`config.mk`:
```
export PLATFORM = asap7
export DESIGN_NAME = fetch_unit
export DESIGN_NICKNAME = d
export VERILOG_FILES = /design/src/rtl/fetch_unit_pkg.sv /design/src/rtl/fetch_queue.sv /design/src/rtl/fetch_unit.sv
export SDC_FILE = /design/constraint.sdc
export NUM_CORES = 1
export LEC_CHECK = 0
export BUFFER_PORTS_ARGS = -buffer_cell BUFx2_ASAP7_75t_R
export CAP_MARGIN = 5
export CORE_MARGIN = 1.2
export CORE_UTILIZATION = 40
export CORNER = BC
export CTS_CLUSTER_DIAMETER = 25
export DETAILED_ROUTE_END_ITERATION = 10
export GPL_TIMING_DRIVEN = 0
export HOLD_SLACK_MARGIN = 10.0
export SKIP_CTS_REPAIR_TIMING = 1
export SLEW_MARGIN = 10
export SYNTH_ARGS = -nofsm -noshare
export SYNTH_HDL_FRONTEND = slang
export SYNTH_SLANG_ARGS = --single-unit
```
`constraint.sdc`:
```
# times in ps, capacitances in fF
create_clock -name clk -period 590 [get_ports clk]
set_clock_uncertainty 10 [all_clocks]
set_input_delay 29.5 -clock clk [delete_from_list [all_inputs] [get_ports clk]]
set_output_delay 29.5 -clock clk [all_outputs]
set_load 0.5 [all_outputs]
```
`src/rtl/fetch_unit_pkg.sv`:
```
// Shared fetch-stage definitions: widths, reset PC, NOP encoding, queue entry and state types.
package fetch_unit_pkg;

    localparam int unsigned XLEN_DEFAULT     = 32;
    localparam logic [31:0] RESET_PC_DEFAULT = 32'h0000_0000;
    localparam logic [31:0] NOP_INSTR        = 32'h0000_0013;
    localparam logic [31:0] PC_STEP          = 32'd4;

    typedef struct packed {
        logic        misalign;
        logic [31:0] pc;
        logic [31:0] instr;
    } fetch_entry_t;

    typedef enum logic [1:0] {
        FS_FETCH,
        FS_MISALIGN,
        FS_HALT
    } fetch_state_t;

    function automatic logic [31:0] pc_step(input logic [31:0] pc);
        return pc + PC_STEP;
    endfunction

endpackage

```
`src/rtl/fetch_queue.sv`:
```
// Two-entry circular FIFO of fetched {misalign, pc, instr} entries with synchronous flush.
module fetch_queue
    import fetch_unit_pkg::*;
(
    input  logic         clk,
    input  logic         rst,
    input  logic         flush,
    input  logic         push,
    input  fetch_entry_t push_entry,
    input  logic         pop,
    output fetch_entry_t head,
    output logic         head_valid,
    output logic [1:0]   count
);

    fetch_entry_t mem [0:1];
    logic         rd_ptr;
    logic         wr_ptr;
    logic         do_push;
    logic         do_pop;

    always_comb begin
        do_pop  = pop & (count != 2'd0) & ~flush;
        do_push = push & ~flush & ((count != 2'd2) | do_pop);
    end

    always_ff @(posedge clk or posedge rst) begin
        if (rst) begin
            rd_ptr <= 1'b0;
            wr_ptr <= 1'b0;
            count  <= 2'd0;
        end else if (flush) begin
            rd_ptr <= 1'b0;
            wr_ptr <= 1'b0;
            count  <= 2'd0;
        end else begin
            if (do_push) wr_ptr <= ~wr_ptr;
            if (do_pop)  rd_ptr <= ~rd_ptr;
            case ({do_push, do_pop})
                2'b10:   count <= count + 2'd1;
                2'b01:   count <= count - 2'd1;
                default: count <= count;
            endcase
        end
    end

    // Storage needs no reset: head is only observed while count is non-zero.
    always_ff @(posedge clk) begin
        if (do_push) mem[wr_ptr] <= push_entry;
    end

    assign head       = mem[rd_ptr];
    assign head_valid = (count != 2'd0);

endmodule

```
`src/rtl/fetch_unit.sv`:
```
// Fetch stage: PC register, instr_mem addressing, redirect handling, 2-entry queue to decode.
// Optional FETCH_MISALIGN_TRAP_EN: misaligned redirect emits one marker entry then halts fetch.
module fetch_unit
    import fetch_unit_pkg::*;
#(
    parameter logic [31:0] RESET_PC = RESET_PC_DEFAULT,
    parameter int unsigned XLEN     = XLEN_DEFAULT
) (
    input  logic            clk,
    input  logic            rst,
    output logic [XLEN-1:0] imem_addr,
    input  logic [XLEN-1:0] imem_instr,
    input  logic            redirect_valid,
    input  logic [XLEN-1:0] redirect_pc,
    output logic            if_valid,
    input  logic            if_ready,
    output logic [XLEN-1:0] if_pc,
    output logic [XLEN-1:0] if_instr,
    output logic [XLEN-1:0] if_pc_plus4,
    output logic            if_misalign
);

    logic [31:0]  pc;
    logic [31:0]  pc_next;
    logic [31:0]  target;
    logic         enq;
    logic         pop;
    logic         space;
    fetch_entry_t enq_entry;
    fetch_entry_t head;
    logic         head_valid;
    logic [1:0]   count;

`ifdef FETCH_MISALIGN_TRAP_EN
    fetch_state_t state;
    fetch_state_t state_next;

    always_ff @(posedge clk or posedge rst) begin
        if (rst) state <= FS_FETCH;
        else     state <= state_next;
    end

    always_comb begin
        pop        = if_valid & if_ready;
        space      = (count != 2'd2) | pop;
        target     = redirect_pc;
        state_next = state;
        enq        = 1'b0;
        enq_entry  = '{misalign: 1'b0, pc: pc, instr: imem_instr};
        pc_next    = pc;
        if (redirect_valid) begin
            pc_next    = target;
            state_next = (target[1:0] != 2'b00) ? FS_MISALIGN : FS_FETCH;
        end else begin
            case (state)
                FS_FETCH: begin
                    enq = space;
                    if (space) pc_next = pc_step(pc);
                end
                // PC stays on the bad target so the marker carries it as if_pc.
                FS_MISALIGN: begin
                    enq       = space;
                    enq_entry = '{misalign: 1'b1, pc: pc, instr: NOP_INSTR};
                    if (space) state_next = FS_HALT;
                end
                default: ;
            endcase
        end
    end
`else
    always_comb begin
        pop       = if_valid & if_ready;
        space     = (count != 2'd2) | pop;
        target    = redirect_pc & ~32'd3;
        enq       = ~redirect_valid & space;
        enq_entry = '{misalign: 1'b0, pc: pc, instr: imem_instr};
        pc_next   = pc;
        if (redirect_valid) pc_next = target;
        else if (enq)       pc_next = pc_step(pc);
    end
`endif

    always_ff @(posedge clk or posedge rst) begin
        if (rst) pc <= RESET_PC;
        else     pc <= pc_next;
    end

    fetch_queue u_queue (
        .clk        (clk),
        .rst        (rst),
        .flush      (redirect_valid),
        .push       (enq),
        .push_entry (enq_entry),
        .pop        (pop),
        .head       (head),
        .head_valid (head_valid),
        .count      (count)
    );

    assign imem_addr   = pc;
    assign if_valid    = head_valid;
    assign if_pc       = head_valid ? head.pc : '0;
    assign if_instr    = head_valid ? head.instr : '0;
    assign if_pc_plus4 = head_valid ? pc_step(head.pc) : '0;
    // Without the trap option the stored misalign bit is always pushed as 0.
    assign if_misalign = head_valid & head.misalign;

endmodule

```
# Word level (Yosys, flattened, before mapping)
# Memories as Yosys holds them, arrays and structs flattened.
# Index checks and enable logic that the tools add are counted.
[totals]
mem_count = 1
elab_cells = 42
ramBits = 128
regBits = 36
in_bits = 68
output_inout_bits = 130
[op_classes]
mux = 13
eq_ne = 3
n_reduce_logical = 5
bitwise_logic = 12
add_sub_neg = 4
[memory_table]
columns = ["name", "depth", "word_bits", "rd", "rd_clocked_by_memory_dff", "wr", "line_no", "text"]
rows = [
  ["u_queue.mem", 2, 64, 1, 0, 1, "fetch_queue.sv:16", "fetch_entry_t mem [0:1];"],
]
[ops]
columns = ["op", "n"]
rows = [
  ["$mux W32", 5],
  ["$add A32 B3 Y32 const B", 2],
  ["$reduce_bool A2 Y1", 4],
  ["$and A1 B1 Y1", 6],
  ["$mux W1", 6],
  ["$pmux W2 S2", 1],
  ["$not A1 Y1", 3],
  ["$reduce_bool A3 Y1", 1],
  ["$add A2 B1 Y2 const B", 1],
  ["$eq A2 B1 Y1 const B", 1],
  ["$eq A2 B2 Y1 const B", 1],
  ["$mux W2", 1],
  ["$ne A2 B2 Y1 const B", 1],
  ["$or A1 B1 Y1", 2],
  ["$sub A2 B1 Y2 const B", 1],
  ["$and A1 B1 Y1 const B", 1],
]

# Longest topological paths before layout
# Gate-level depths: netlist of run 1.
[depth]
ltp_word = 9
mapped_depth = 9
depth_no_buf = 6

# By module
# Synthesis of run 1 repeated with hierarchy kept, for this count alone.
[unflattened]
cells_unflattened = 1147
hier_area_um2 = 137.489
[by_module_without_submodules]
columns = ["mod", "seq_area_each_um2", "area_each_um2", "cells_each", "n_inst"]
rows = [
  ["fetch_queue", 39.424, 90.644, 748, 1],
  ["fetch_unit", 11.372, 46.846, 399, 1],
]

# Least setup slack after synthesis of run 1
# OpenSTA, ideal clock, no wires.
[synth_path]
path_kind = "register -> output"
from = "register u_queue.rd_ptr"
to = "output if_pc_plus4[31]"
stages_incl_launch_ff = 9
slack_ps = 308.4
t_arrival_ps = 242.1
required_ps = 550.5
n_path_buf = 2
cell_sequence = "DFFASRHQNx1 -> BUFx6f -> BUFx12f -> AND2x4 -> AO21x2 -> OR5x1 -> OR5x1 -> OA21x2 -> AO21x2"
[synth_between]
elab_chain_cells = 3
[synth_lines]
columns = ["item", "line_no", "text"]
rows = [
  ["from (decl)", "fetch_queue.sv:17", "logic rd_ptr;"],
  ["from (signal assigned)", "fetch_queue.sv:38", "if (do_pop) rd_ptr <= ~rd_ptr;"],
  ["$mem_v2 Z2 W64", "n/a", ""],
  ["$add A32 B3 Y32", "fetch_unit_pkg.sv:22", "return pc + PC_STEP;"],
  ["$mux W32", "fetch_unit.sv:104", "assign if_pc_plus4 = head_valid ? pc_step(head.pc) : '0;"],
  ["to (decl)", "fetch_unit.sv:19", "output logic [XLEN-1:0] if_pc_plus4,"],
]
# No other way between the ends.

# Worst setup path in the final report of run 1
# Ends and elaborated chain as after synthesis.

==> results by stage, run 1 <==
Layout:
- The area of the multi-input gates is 64.92 µm².
- The number of antenna cells inserted is 0.
- For this run, the post-layout net count is about 1.6k.
- Counting the fill cells in the layout gives between 1.5k and 2k.
- Cells with a size suffix above 1 make up between 50% and 60% of the layout.
- Registers take around 49 µm².
- Relative to the synthesized area, the layout overhead comes to 37.36%.

Power:
- Combinational cells account for between 30% and 40% of the total power.
- The share of total power dissipated in the clock network is ~29%.
- The part of the power in registers is a little over a third.
- Cell internal power was estimated by the tool at between 1 and 1.5 mW.
- The total net switching power is 0.4843 mW.
- The switching power share of the total is 30.57%.
- For this design the static power due to leakage is about 100 nW.
- The maximum resistive drop on vdd is about 3.2 mV.
- Dividing total power by cell area gives a power density of ~9400 mW/mm².
- The total power is approximately 1.6 mW.

Global routing:
- The first global-routing pass estimated ~4600 µm of wire.
- Entering global routing, the biggest net connects 35 pins.
- Global routing used roughly 9.0% of the available tracks.
- The global route total overflow is 0.
- The number of global-route vias before repair came to 8623.

Floorplan:
- The standard-cell row count is 64.
- The initial utilization of the core area, before any placement, comes to slightly above 40%.
- The die height is 19.95 µm.
- The die covers ~400 µm².
- The number of top-level pins is about 200.
- The area of the core is around 300 µm².
- The chip width is around 20 µm.

Detailed routing:
- The number of search-and-repair iterations in the first detailed-routing pass is 4.
- The remaining number of nets flagged by the antenna check after routing is 0.
- The routed layout has 10.57k vias.
- After the first detailed-routing iteration, the DRC count stood at ~190.
- The number of vias per cell after detailed routing is 6.451.
- Dividing the detail-routed wire length by the instance count gives slightly below 2 µm.
- The DRC violation count after routing is 0.
- The final layout contains routed wiring with a total length of about 3200 µm.

CTS:
- The buffer cell driving the clock tree root is BUFx4_ASAP7_75t_R.
- The maximum buffer depth of the clock tree is 2.
- The clock-pin slew of the registers on the worst-case setup and hold paths is 14 ps.
- Clock tree synthesis found a total of 158 sinks.
- In this run the number of H-tree levels came out at 4.
- The clock tree from TritonCTS is built.
- The clock insertion delay at the later pin of the skew report is roughly 64 ps.
- The number of clock buffers inserted by TritonCTS is 17.

Setup path:
- The worst-path maximum fanout is 10.
- For the worst setup path, the data required time is 551 ps.
- The setup path with the least slack is of type flop to primary output.
- The data arrival time of the critical path is 344 ps.
- Measured in cells, the most critical reg-to-reg path has a length of 8.
- STA classifies the critical path endpoint as a primary output.
- The worst setup path is launched from a flop.

Timing:
- The max-slew violation count is 0.
- The maximum operating frequency is 2610 MHz.
- The worst path needs between 300 and 400 ps of the cycle, external delays included.
- In this run the tightest slew margin relative to its limit is between 30% and 40%.
- The sum of negative setup slack is 0 ps.
- For the pin with the worst max-slew slack, the measured transition is ~210 ps.
- Setup repair after global routing left no endpoint under its margin.
- The hold violation count in the final report came to 0.
- The period utilization is ~65%.
- Setup violations remaining at the end of the flow were counted as 0.

Logic synthesis:
- After synthesis the netlist holds a flip-flop and latch count of between 150 and 200.
- The area fraction of the dominant cell type after synthesis is between 20 and 30%.
- The post-synthesis cell type with the largest combined area is DFFHQNx1_ASAP7_75t_R.
- The post-synthesis instance area is 123.2 µm².
- The cell count after synthesis came out at 984.
- By instance count, the leading cell after synthesis is AO21x1_ASAP7_75t_R.
- A synthesized cell averages roughly 0.13 µm².
- The count of different cell masters after synthesis is 35.
- Yosys attributes the largest share of cell area to DFFHQNx1_ASAP7_75t_R (29%), DFFASRHQNx1_ASAP7_75t_R (10%), AO21x1_ASAP7_75t_R (9.0%).
- The share of synthesized area occupied by flip-flops and latches is 39.81%.
- In the synthesized netlist the dominant register cell turns out to be DFFHQNx1_ASAP7_75t_R.
- By count the netlist is led by AO21x1_ASAP7_75t_R (127), DFFHQNx1_ASAP7_75t_R (124), NAND2x1_ASAP7_75t_R (110).
- The fraction of registers with async set or reset after synthesis is around 22%.
- For this run, the number of Yosys warnings is 1.

Placed design:
- The final weighted congestion in routability-driven placement is ~0.53.
- The number of buffers added on ports is between 150 and 200.
- Detailed placement ended at an HPWL of approximately 2300 µm.

Job:
- The tool flagged a number of max-cap violations equal to 0.

Run status:
- The flow ran to the end, and the final reports show no timing, DRC or antenna violations.

Worst hold path:
- The min-delay analysis places its worst path in the category primary input to asynchronous set/reset pin.
## cell usage in the layout (no fill, tap or decap), types with 34 or more instances in the layout
cell / count
AND2x2_ASAP7_75t_R: 98
AO21x1_ASAP7_75t_R: 127
BUFx2_ASAP7_75t_R: 523
DFFASRHQNx1_ASAP7_75t_R: 34
DFFHQNx1_ASAP7_75t_R: 124
INVx1_ASAP7_75t_R: 76
NAND2x1_ASAP7_75t_R: 110
NOR2x1_ASAP7_75t_R: 71
OA211x2_ASAP7_75t_R: 36
OA21x2_ASAP7_75t_R: 71
OR3x1_ASAP7_75t_R: 34
TIEHIx1_ASAP7_75t_R: 34
## stage by stage
step           hold slack (ps)  area [µm²]  worst slack [ps]  std cells  util, %
6_report                 9.009       169.2             206.9       1639    55.98
5_1_grt                  11.36       169.2             195.7       1639    55.98
4_1_cts                 -35.86       149.6             206.0       1370    49.49
3_5_place_dp             33.09       142.3             275.0       1338    47.06
3_3_place_gp             32.92       142.3             276.6       1338    47.06
2_1_floorplan            19.98       124.9             308.4       1023        -
## power groups by stage
stage	combinational [mW]	sequential [mW]	clock, mW
floorplan	0.391	0.577	0
global placement	0.502	0.583	0
CTS	0.505	0.572	0.459
finish	0.558	0.572	0.455
global route	0.587	0.577	0.468
detailed placement	0.504	0.583	0
## final cells by class
cell class / count / share of cell area [%]
multi-input combinational: 673 / 38.36
sequential: 158 / 28.98
timing repair buffer: 456 / 19.64
buffer: 74 / 3.403
clock buffer: 22 / 3.041
tap: 128 / 2.206
inverter: 77 / 1.999
clock inverter: 10 / 1.301
tie: 41 / 1.060
## path summary, 6_finish.rpt
check                                              from  slack [ps]                      endpoint
max                          u_queue.rd_ptr$_DFFE_PP0P_         207               if_pc_plus4[31]
min                                                 rst           9      imem_addr[5]$_DFFE_PP0P_
max reg2reg                    imem_addr[3]$_DFFE_PP0P_         305     imem_addr[26]$_DFFE_PP0P_
min reg2reg                u_queue.mem[0][41]$_DFFE_PP_          34  u_queue.mem[0][41]$_DFFE_PP_
max in group asynchronous                           rst         524     imem_addr[16]$_DFFE_PP0P_
min in group clk                         redirect_pc[4]          13      imem_addr[4]$_DFFE_PP0P_
## layer usage
layer  up-vias  track usage (%)  share of wire, %  routed length, µm
M1        4229                -                 -                  -
M2        5724            22.91                44               1419
M3         515            15.97                45               1459
M4         106            2.331               7.6                246
M6           0                0                 0                  0
M5           0            2.776               3.1                101
M7           -                0                 0                  0
## sequential cells by signal, summed over array words and instances, names as in the netlist
name            count
u_queue.mem       124
imem_addr          30
u_queue.count       2
u_queue.rd_ptr      1
u_queue.wr_ptr      1
## worst max-delay path: stages, from the launching register on
cell and delay, ps:
DFFASRHQNx1_ASAP7_75t_R 58, BUFx6f_ASAP7_75t_R 24, BUFx12f_ASAP7_75t_R 16, AND2x2_ASAP7_75t_R 16, AO21x1_ASAP7_75t_R 26, OR5x1_ASAP7_75t_R 44, OR5x1_ASAP7_75t_R 41, OA21x2_ASAP7_75t_R 20
AO21x2_ASAP7_75t_R 17, BUFx2_ASAP7_75t_R 13
## kinds of logic (layout without fill, tap and decap cells)
group                  after synthesis  in the layout  synth area share (%)
AO/OA/AOI/OAI                      259            259                 20.92
XOR/XNOR                            28             28                 3.657
buffers and inverters              151            639                 7.420
flip-flops                         158            158                 39.81
other                                2             41               0.07101
AND/OR/NAND/NOR                    386            386                 28.12
Note: power is estimated with default switching activity, not from simulation.
==> run 2: changes to the inputs <==
clock period = 325 ps   (was 590 ps; I/O delays follow)
==> results by stage, run 2 (synthesis gave the netlist of run 1 again) <==
Worst hold path:
- The worst hold endpoint is imem_addr[30]$_DFFE_PP0P_.
- The path type of the worst min-delay path was primary input to flop (was primary input to asynchronous set/reset pin).
- Along the worst hold path, the cell count comes to 3.
- The startpoint of the worst hold path is redirect_pc[30].

CTS:
- The number of clock buffers inserted by TritonCTS is 17 (unchanged).
- The clock-pin slew of the registers on the worst-case setup and hold paths is 13 ps (was 14 ps).
- The maximum buffer depth of the clock tree is 2 (unchanged).
- The buffer cell driving the clock tree root was BUFx4_ASAP7_75t_R (unchanged).
- The number of clock sinks is 158 (unchanged).
- The clock tree from TritonCTS was built (unchanged).
- The CTS H-tree depth is 4 (unchanged).
- The clock insertion delay at the later pin of the skew report is 64 ps (about the same).

Layout:
- Commonest cells after routing, fill and taps aside: BUFx2_ASAP7_75t_R (530), DFFHQNx1_ASAP7_75t_R (124), AO21x1_ASAP7_75t_R (116), NAND2x1_ASAP7_75t_R (110), AND2x2_ASAP7_75t_R (98) (was BUFx2_ASAP7_75t_R (523), AO21x1_ASAP7_75t_R (127), DFFHQNx1_ASAP7_75t_R (124), NAND2x1_ASAP7_75t_R (110), AND2x2_ASAP7_75t_R (98)).
- The layout filler cell count is 1725 (was 1720).
- The number of standard cells in the final layout excluding fillers is 1689 (was 1639).
- The proportion of layout cells with a drive suffix above 1 came to 56.76% (was 54.33%).
- The number of flip-flops in the largest register is 124 (unchanged).
- The growth of design area from synthesis to finish is 41.64% (was 37.36%).
- The count of nets after finishing came to 1616 (was 1566).
- The number of antenna cells inserted is 0 (unchanged).
- The leading cell type in the layout, fill and taps excluded is BUFx2_ASAP7_75t_R (unchanged).
- The register with the most flip-flops is u_queue.mem (unchanged).

Global routing:
- The pin count of the biggest net entering global routing is 35 (unchanged).
- The global route total overflow is 0 (unchanged).
- The number of global-route vias before repair is 8623 (unchanged).
- The combined global-route utilization of all metal layers is 8.963% (unchanged).
- The first-pass GRT wire length came to 4574 µm (unchanged).

Timing:
- Derived from the worst setup path, the maximum achievable clock frequency is roughly 2900 MHz.
- RSZ-0062 raised after global routing: true (was false).
- The hold violation count in the final report is 25 (was 0).
- The final critical path takes up 106.3% of the cycle.
- The final-layout worst hold slack was -34.15 ps (was 9.009 ps).
- The max-slew violation count is 0 (unchanged).
- The worst setup margin is -20.57 ps (was 206.9 ps).
- Subtracting the final worst setup slack from the clock period gives 345.6 ps.
- The sum of negative setup slack is -162.1 ps (was 0 ps).
- The transition at the pin with the smallest max-transition slack was 225.0 ps (was 214.2 ps).
- The remaining max-slew budget at the tightest pin is 29.67% (was 33.06%).
- The final number of setup-violating endpoints is 15 (was 0).

Floorplan:
- The initial core utilization is 40.75% (unchanged).
- The standard-cell row count is 64 (unchanged).
- The die height is 19.95 µm (unchanged).
- The number of top-level pins came to 198 (unchanged).
- The chip width is 19.95 µm (unchanged).
- The area of the core was 302.3 µm² (unchanged).
- The area enclosed by the die boundary is 398.0 µm² (unchanged).

Power:
- The internal portion of total power is 2.037 mW (was 1.100 mW).
- The power density over the cells came to 16800 mW/mm² (was 9362 mW/mm²).
- The switching power share of the total is 30.52% (was 30.57%).
- The total net switching power is 0.8951 mW (was 0.4843 mW).
- The cell leakage power is 108.5 nW (was 102.3 nW).
- The maximum resistive drop on vdd came to 5.947 mV (was 3.233 mV).
- The portion of total power attributed to combinational logic was 36.4% (was 35.2%).
- The part of the power in registers came to 35.4% (was 36.1%).
- The part of the total power dissipated in the clock network came to 28.2% (was 28.7%).

Setup path:
- The endpoint of the most critical register-to-register path is imem_addr[26]$_DFFE_PP0P_ (unchanged).
- The worst-path maximum fanout is 6 (was 10).
- The endpoint type of the worst setup path is a primary output (unchanged).
- The kind of start point of the critical path was a flop (unchanged).
- The delay of the slowest cell on the worst path is 43 ps (was 58 ps).
- The critical register-to-register path startpoint is imem_addr[3]$_DFFE_PP0P_ (unchanged).
- The library cell contributing the largest single delay on the critical path is DFFASRHQNx1_ASAP7_75t_R (unchanged).
- The register-to-register path setup slack came to 40 ps (was 305 ps).
- The required time at the endpoint of the critical path is 299 ps (was 551 ps).
- The critical path class is flop to primary output (unchanged).
- Ordered cell list for the critical path: BUFx6f -> BUFx12f -> BUFx12f -> AND2x4 -> AO21x2 -> OR5x1 -> OR5x1 -> BUFx3 -> NOR2x1 -> AO21x2 -> BUFx3 (was BUFx6f -> BUFx12f -> AND2x2 -> AO21x1 -> OR5x1 -> OR5x1 -> OA21x2 -> AO21x2 -> BUFx2).
- The number of cell instances on the worst register-to-register path is 8 (unchanged).
- The data arrival time of the critical path was 319 ps (was 344 ps).

Placed design:
- The final weighted congestion in routability-driven placement is 0.5323 (unchanged).
- The number of buffers added on ports is 187 (unchanged).
- The final HPWL from detailed placement is 2309 µm (unchanged).
- The placed cell count was 1338 (unchanged).

Run status:
- Result of the run: complete, but fails checks (was complete, no violations).
- The checks that failed: hold timing, setup timing.

Detailed routing:
- The remaining number of nets flagged by the antenna check after routing is 0 (unchanged).
- The total M3 wirelength after detailed routing is 1513 µm (was 1459 µm).
- The first-iteration detailed-routing DRC count was 204 (was 193).
- The aggregate routed wire length is 3328 µm (was 3227 µm).
- The wire length per cell is 1.970 µm (was 1.969 µm).
- The total number of vias came to 10.89k (was 10.57k).
- The DRC violation count after routing was 0 (unchanged).
- The number of vias per cell after detailed routing is 6.450 (was 6.451).
- The routed length on M2 came to 1433 µm (was 1419 µm).
- The number of search-and-repair iterations in the first detailed-routing pass is 4 (unchanged).
- The M4 routed wirelength is 270 µm (was 246 µm).

Job:
- The max-capacitance violation count came to 0 (unchanged).
[run 2: how the worst max path moves through the flow]
stage | slack, ps | depth (start not counted) | end | startpoint
6_report | -21 | 11 | if_pc_plus4[31] | u_queue.rd_ptr$_DFFE_PP0P_
5_1_grt | -30 | 11 | if_pc_plus4[31] | u_queue.rd_ptr$_DFFE_PP0P_
4_1_cts | -46 | 9 | if_pc_plus4[31] | u_queue.rd_ptr$_DFFE_PP0P_
3_5_place_dp | 23 | 9 | if_pc_plus4[31] | u_queue.rd_ptr$_DFFE_PP0P_
3_3_place_gp | 25 | 9 | if_pc_plus4[31] | u_queue.rd_ptr$_DFFE_PP0P_
2_1_floorplan | 57 | 8 | if_pc_plus4[31] | u_queue.rd_ptr$_DFFE_PP0P_
[run 2: per-layer routing]
layer	track usage (%)	up-vias	part of all wire, %
M6	0	0	0
M2	22.91	5857	43
M3	15.97	593	45
M1	-	4327	-
M7	0	-	0
M5	2.776	0	3.3
M4	2.331	117	8.1
[run 2: power by group through the flow]
stage | clock, mW | combinational (mW) | sequential [mW]
global route | 0.850 | 1.12 | 1.05
CTS | 0.833 | 0.917 | 1.04
finish | 0.826 | 1.07 | 1.04
detailed placement | 0 | 0.915 | 1.06
floorplan | 0 | 0.709 | 1.05
global placement | 0 | 0.911 | 1.06
[run 2: cell type report]
| type | count | area [µm²] | area share (%) |
|---|---|---|---|
| multi-input combinational | 673 | 65.35 | 37.45 |
| sequential | 158 | 49.05 | 28.11 |
| timing repair buffer | 508 | 37.82 | 21.67 |
| buffer | 72 | 6.036 | 3.459 |
| clock buffer | 22 | 5.147 | 2.949 |
| tap | 128 | 3.732 | 2.139 |
| inverter | 77 | 3.383 | 1.938 |
| clock inverter | 10 | 2.202 | 1.262 |
| tie | 41 | 1.793 | 1.028 |
[run 2: through the flow]
| step | util (%) | setup slack [ps] | area [µm²] | hold slack (ps) | total power [mW] |
|---|---|---|---|---|---|
| 2_1_floorplan | - | 56.63 | 124.9 | 6.729 | 1.756 |
| 3_3_place_gp | 47.06 | 24.89 | 142.3 | 19.67 | 1.968 |
| 3_5_place_dp | 47.06 | 23.29 | 142.3 | 19.84 | 1.973 |
| 4_1_cts | 49.49 | -45.77 | 149.6 | -49.11 | 2.789 |
| 5_1_grt | 57.72 | -29.67 | 174.5 | -36.97 | 3.017 |
| 6_report | 57.72 | -20.57 | 174.5 | -34.15 | 2.933 |
[run 2: critical path: cells and delay by family (launching register included)]
family                 cells  cell delay (ps)
AOI/OAI and AO/OA          2               36
buffers and inverters      5               73
DFF                        1               43
and+or+nand+nor            4               99
==> run 3: changes to the inputs <==
--- a/config.mk
+++ b/config.mk
@@ -6,4 +6,5 @@
 export NUM_CORES = 1
 export LEC_CHECK = 0
+export ABC_AREA = 1
 export BUFFER_PORTS_ARGS = -buffer_cell BUFx2_ASAP7_75t_R
 export CAP_MARGIN = 5
==> constraint.sdc (replaced) <==
# times in ps, capacitances in fF
create_clock -name clk -period 325 [get_ports clk]
set_clock_uncertainty 10 [all_clocks]
set_input_delay 32.5 -clock clk [delete_from_list [all_inputs] [get_ports clk]]
set_output_delay 32.5 -clock clk [all_outputs]
set_load 0.5 [all_outputs]
==> results by stage, run 3 <==
Floorplan:
- The die height is 21.07 µm (was 19.95 µm).
- The initial core utilization is 40.77% (was 40.75%).
- The area of the core is 342.0 µm² (was 302.3 µm²).
- The number of top-level pins came to 198 (unchanged).
- The area enclosed by the die boundary came to 444.0 µm² (was 398.0 µm²).
- The chip width came to 21.07 µm (was 19.95 µm).
- The standard-cell row count is 68 (was 64).

Detailed routing:
- The number of search-and-repair iterations in the first detailed-routing pass is 4 (unchanged).
- The routed length on M2 came to 1517 µm (was 1433 µm).
- The DRC violation count after routing was 0 (unchanged).
- The wire length per cell was 2.034 µm (was 1.970 µm).
- The number of vias per cell after detailed routing was 6.447 (was 6.450).
- The total number of vias is 11.98k (was 10.89k).
- The highest metal layer with signal wires is M5 (unchanged).
- The first-iteration detailed-routing DRC count is 183 (was 204).
- The aggregate routed wire length came to 3780 µm (was 3328 µm).
- The total M3 wirelength after detailed routing is 1816 µm (was 1513 µm).
- The M4 routed wirelength is 331 µm (was 270 µm).
- The remaining number of nets flagged by the antenna check after routing is 0 (unchanged).

Setup path:
- The worst-path maximum fanout came to 7 (was 6).
- The endpoint type of the worst setup path is a primary output (unchanged).
- The worst path buffer plus inverter count is 3 (was 5).
- The family with the most delay on the worst path is simple AND/OR/NAND/NOR gates (unchanged).
- The delay of the slowest cell on the worst path came to 43 ps (about the same).
- The library cell contributing the largest single delay on the critical path is DFFASRHQNx1_ASAP7_75t_R (unchanged).
- The data arrival time of the critical path is 303 ps (was 319 ps).
- The required time at the endpoint of the critical path is 283 ps (was 299 ps).
- The cell repeated most along the worst path is NOR2x1_ASAP7_75t_R.
- The kind of start point of the critical path is a flop (unchanged).
- Ordered cell list for the critical path: BUFx12 -> BUFx4 -> NAND2x1 -> OAI21x1 -> NOR2x1 -> NAND2x2 -> NOR2x2 -> NAND2x2 -> NOR2x1 -> NOR2x1 -> NOR2x1 -> BUFx2 (was BUFx6f -> BUFx12f -> BUFx12f -> AND2x4 -> AO21x2 -> OR5x1 -> OR5x1 -> BUFx3 -> NOR2x1 -> AO21x2 -> BUFx3).
- The critical path class is flop to primary output (unchanged).

Placed design:
- The placed cell count is 1499 (was 1338).
- The number of buffers added on ports is 188 (was 187).
- The final HPWL from detailed placement came to 2806 µm (was 2309 µm).
- The final weighted congestion in routability-driven placement is 0.5614 (was 0.5323).

Logic synthesis:
- The synthesized-area fraction occupied by ao, oa, aoi and oai cells came to 22.78% (was 20.92%).
- The arithmetic-cell share of the synthesized area counting full adders, half adders and majority gates was 0% (unchanged).
- The largest family of logic cells by synthesized area is simple AND/OR/NAND/NOR gates (unchanged).
- The fraction of registers with async set or reset after synthesis came to 21.52% (unchanged).
- The main flop type after synthesis is DFFHQNx1_ASAP7_75t_R (unchanged).
- The post-synthesis instance area is 139.5 µm² (was 123.2 µm²).
- The post-synthesis cell type with the largest combined area is DFFHQNx1_ASAP7_75t_R (unchanged).
- The count of different cell masters after synthesis came to 38 (was 35).
- The number of warnings issued by yosys was 1 (unchanged).
- The cell with the most instances after synthesis was NOR2x1_ASAP7_75t_R (was AO21x1_ASAP7_75t_R).
- The number of instances in the synthesized netlist is 1136 (was 984).
- Most numerous cell types in the synthesized netlist: NOR2x1_ASAP7_75t_R (245), AO21x1_ASAP7_75t_R (178), NAND2x1_ASAP7_75t_R (131) (was AO21x1_ASAP7_75t_R (127), DFFHQNx1_ASAP7_75t_R (124), NAND2x1_ASAP7_75t_R (110)).
- The fraction of synthesized cell area in xor and xnor cells came to 0.8050% (was 3.657%).
- The area fraction in and, or, nand and nor cells after synthesis is 33.78% (was 28.12%).
- The flip-flop and latch count after synthesis came to 158 (unchanged).
- The share of synthesized area occupied by flip-flops and latches is 35.17% (was 39.81%).
- Largest cells by area after synthesis: DFFHQNx1_ASAP7_75t_R (26%), NOR2x1_ASAP7_75t_R (15%), AO21x1_ASAP7_75t_R (11%) (was DFFHQNx1_ASAP7_75t_R (29%), DFFASRHQNx1_ASAP7_75t_R (10%), AO21x1_ASAP7_75t_R (9.0%)).
- The area fraction of the dominant cell type after synthesis was 25.93% (was 29.35%).
- The synthesized area per cell came to 0.1228 µm² (was 0.1252 µm²).

Power:
- The cell leakage power is 112.9 nW (was 108.5 nW).
- The total power is 2.975 mW (was 2.933 mW).
- The maximum resistive drop on vdd is 4.748 mV (was 5.947 mV).
- The power density over the cells is 15420 mW/mm² (was 16800 mW/mm²).

CTS:
- The number of clock sinks was 158 (unchanged).
- The clock tree from TritonCTS is built (unchanged).
- The clock insertion delay at the later pin of the skew report came to 63 ps (was 64 ps).
- The CTS H-tree depth is 4 (unchanged).
- The clock-pin slew of the registers on the worst-case setup and hold paths was 14 ps (was 13 ps).
- The number of clock buffers inserted by TritonCTS came to 17 (unchanged).
- The maximum buffer depth of the clock tree is 2 (unchanged).
- The buffer cell driving the clock tree root is BUFx4_ASAP7_75t_R (unchanged).

Layout:
- The number of standard cells in the final layout excluding fillers came to 1858 (was 1689).
- The leading cell type in the layout, fill and taps excluded is BUFx2_ASAP7_75t_R (unchanged).
- The number of antenna cells inserted is 0 (unchanged).
- The proportion of layout cells with a drive suffix above 1 was 42.68% (was 56.76%).
- The count of nets after finishing is 1778 (was 1616).
- Commonest cells after routing, fill and taps aside: BUFx2_ASAP7_75t_R (505), NOR2x1_ASAP7_75t_R (236), AO21x1_ASAP7_75t_R (178), DFFHQNx1_ASAP7_75t_R (124), NAND2x1_ASAP7_75t_R (113) (was BUFx2_ASAP7_75t_R (530), DFFHQNx1_ASAP7_75t_R (124), AO21x1_ASAP7_75t_R (116), NAND2x1_ASAP7_75t_R (110), AND2x2_ASAP7_75t_R (98)).
- The growth of design area from synthesis to finish came to 38.29% (was 41.64%).
- The register with the most flip-flops is u_queue.mem (unchanged).
- The number of flip-flops in the largest register was 124 (unchanged).

Global routing:
- The global route total overflow was 0 (unchanged).
- The first-pass GRT wire length is 5326 µm (was 4574 µm).
- The pin count of the biggest net entering global routing is 35 (unchanged).
- The combined global-route utilization of all metal layers was 9.636% (was 8.963%).
- The number of global-route vias before repair is 9845 (was 8623).

Timing:
- The max-slew violation count is 0 (unchanged).
- The maximum operating frequency was 2896 MHz (was 2894 MHz).
- The remaining max-slew budget at the tightest pin is 31.28% (was 29.67%).
- The transition at the pin with the smallest max-transition slack is 219.9 ps (was 225.0 ps).
- The worst setup margin is -20.25 ps (was -20.57 ps).
- The period utilization came to 106.2% (was 106.3%).
- The hold violation count in the final report is 0 (was 25).
- The final number of setup-violating endpoints was 23 (was 15).
- RSZ-0062 raised after global routing: true (unchanged).
- The final critical path time including I/O delays and setup is 345.3 ps (was 345.6 ps).

Job:
- The max-capacitance violation count is 0 (unchanged).

Worst hold path:
- The path type of the worst min-delay path is primary input to asynchronous set/reset pin (was primary input to flop).

Run status:
- Violated checks: setup timing (was hold timing, setup timing).
- Result of the run: complete, but fails checks (unchanged).
## run 3: cell count changes after synthesis, moves of 36 or more
cell and delta:
AOI21x1_ASAP7_75t_R +36, NOR2x1_ASAP7_75t_R +174, OA21x2_ASAP7_75t_R -63, AND2x2_ASAP7_75t_R -62, AO21x1_ASAP7_75t_R +51, OAI21x1_ASAP7_75t_R +37
## run 3: kinds of logic after synthesis
logic type | count (synthesis)
and+or+nand+nor | 499
xor gates and xnor gates | 7
other | 2
DFF | 158
AOI/OAI and AO/OA | 310
buffers and inverters | 160
## run 3: area by class of cell
cell class / instances / area [µm²]
well taps: 136 / 3.966
plain buffers: 68 / 6.342
repair buffers: 516 / 39.00
clock buffers: 22 / 5.351
tie cells: 41 / 1.793
fillers: 1959 / 149.2
clock inverters: 9 / 1.341
multi-input cells: 816 / 81.79
inverters: 92 / 4.214
flip-flops and latches: 158 / 49.05
## run 3: worst paths after layout
kind                                                    from                           end  slack, ps  cells after the start
worst max-delay path              u_queue.rd_ptr$_DFFE_PP0P_               if_pc_plus4[31]        -20                     12
worst min-delay path                                     rst     imem_addr[12]$_DFFE_PP0P_         13                      2
worst max register to register  u_queue.count[0]$_DFFE_PP0P_  u_queue.mem[0][20]$_DFFE_PP_         52                      9
worst min register to register  u_queue.mem[0][63]$_DFFE_PP_  u_queue.mem[0][63]$_DFFE_PP_         39                      2
max in group asynchronous                                rst     imem_addr[25]$_DFFE_PP0P_        254                      2
min in group clk                             redirect_pc[16]     imem_addr[16]$_DFFE_PP0P_         17                      7
## run 3: report_power, final
group          internal (mW)  leakage, nW  switching, mW  total, mW
clock                  0.497         6.05          0.327      0.824
sequential             0.927         23.3          0.125       1.05
combinational          0.546         83.5          0.553       1.10
## run 3: layer usage
metal	GRT usage [%]	vias to the layer above
M7	0	-
M6	0	0
M5	2.186	0
M4	2.738	127
M3	18.69	650
M2	23.33	6427
M1	-	4775
## run 3: through the flow
| step | area [µm²] | hold slack, ps | TNS [ps] | util (%) | setup slack [ps] |
|---|---|---|---|---|---|
| after floorplan | 141.2 | 23.58 | 0 | - | 75.08 |
| after global placement | 158.8 | 35.94 | 0 | 46.44 | 35.56 |
| after detailed placement | 158.8 | 36.63 | 0 | 46.44 | 35.33 |
| after CTS | 165.5 | -32.33 | -544.4 | 48.39 | -33.81 |
| after global routing | 192.9 | 14.73 | -624.7 | 56.38 | -33.08 |
| final | 192.9 | 12.91 | -297.9 | 56.38 | -20.25 |
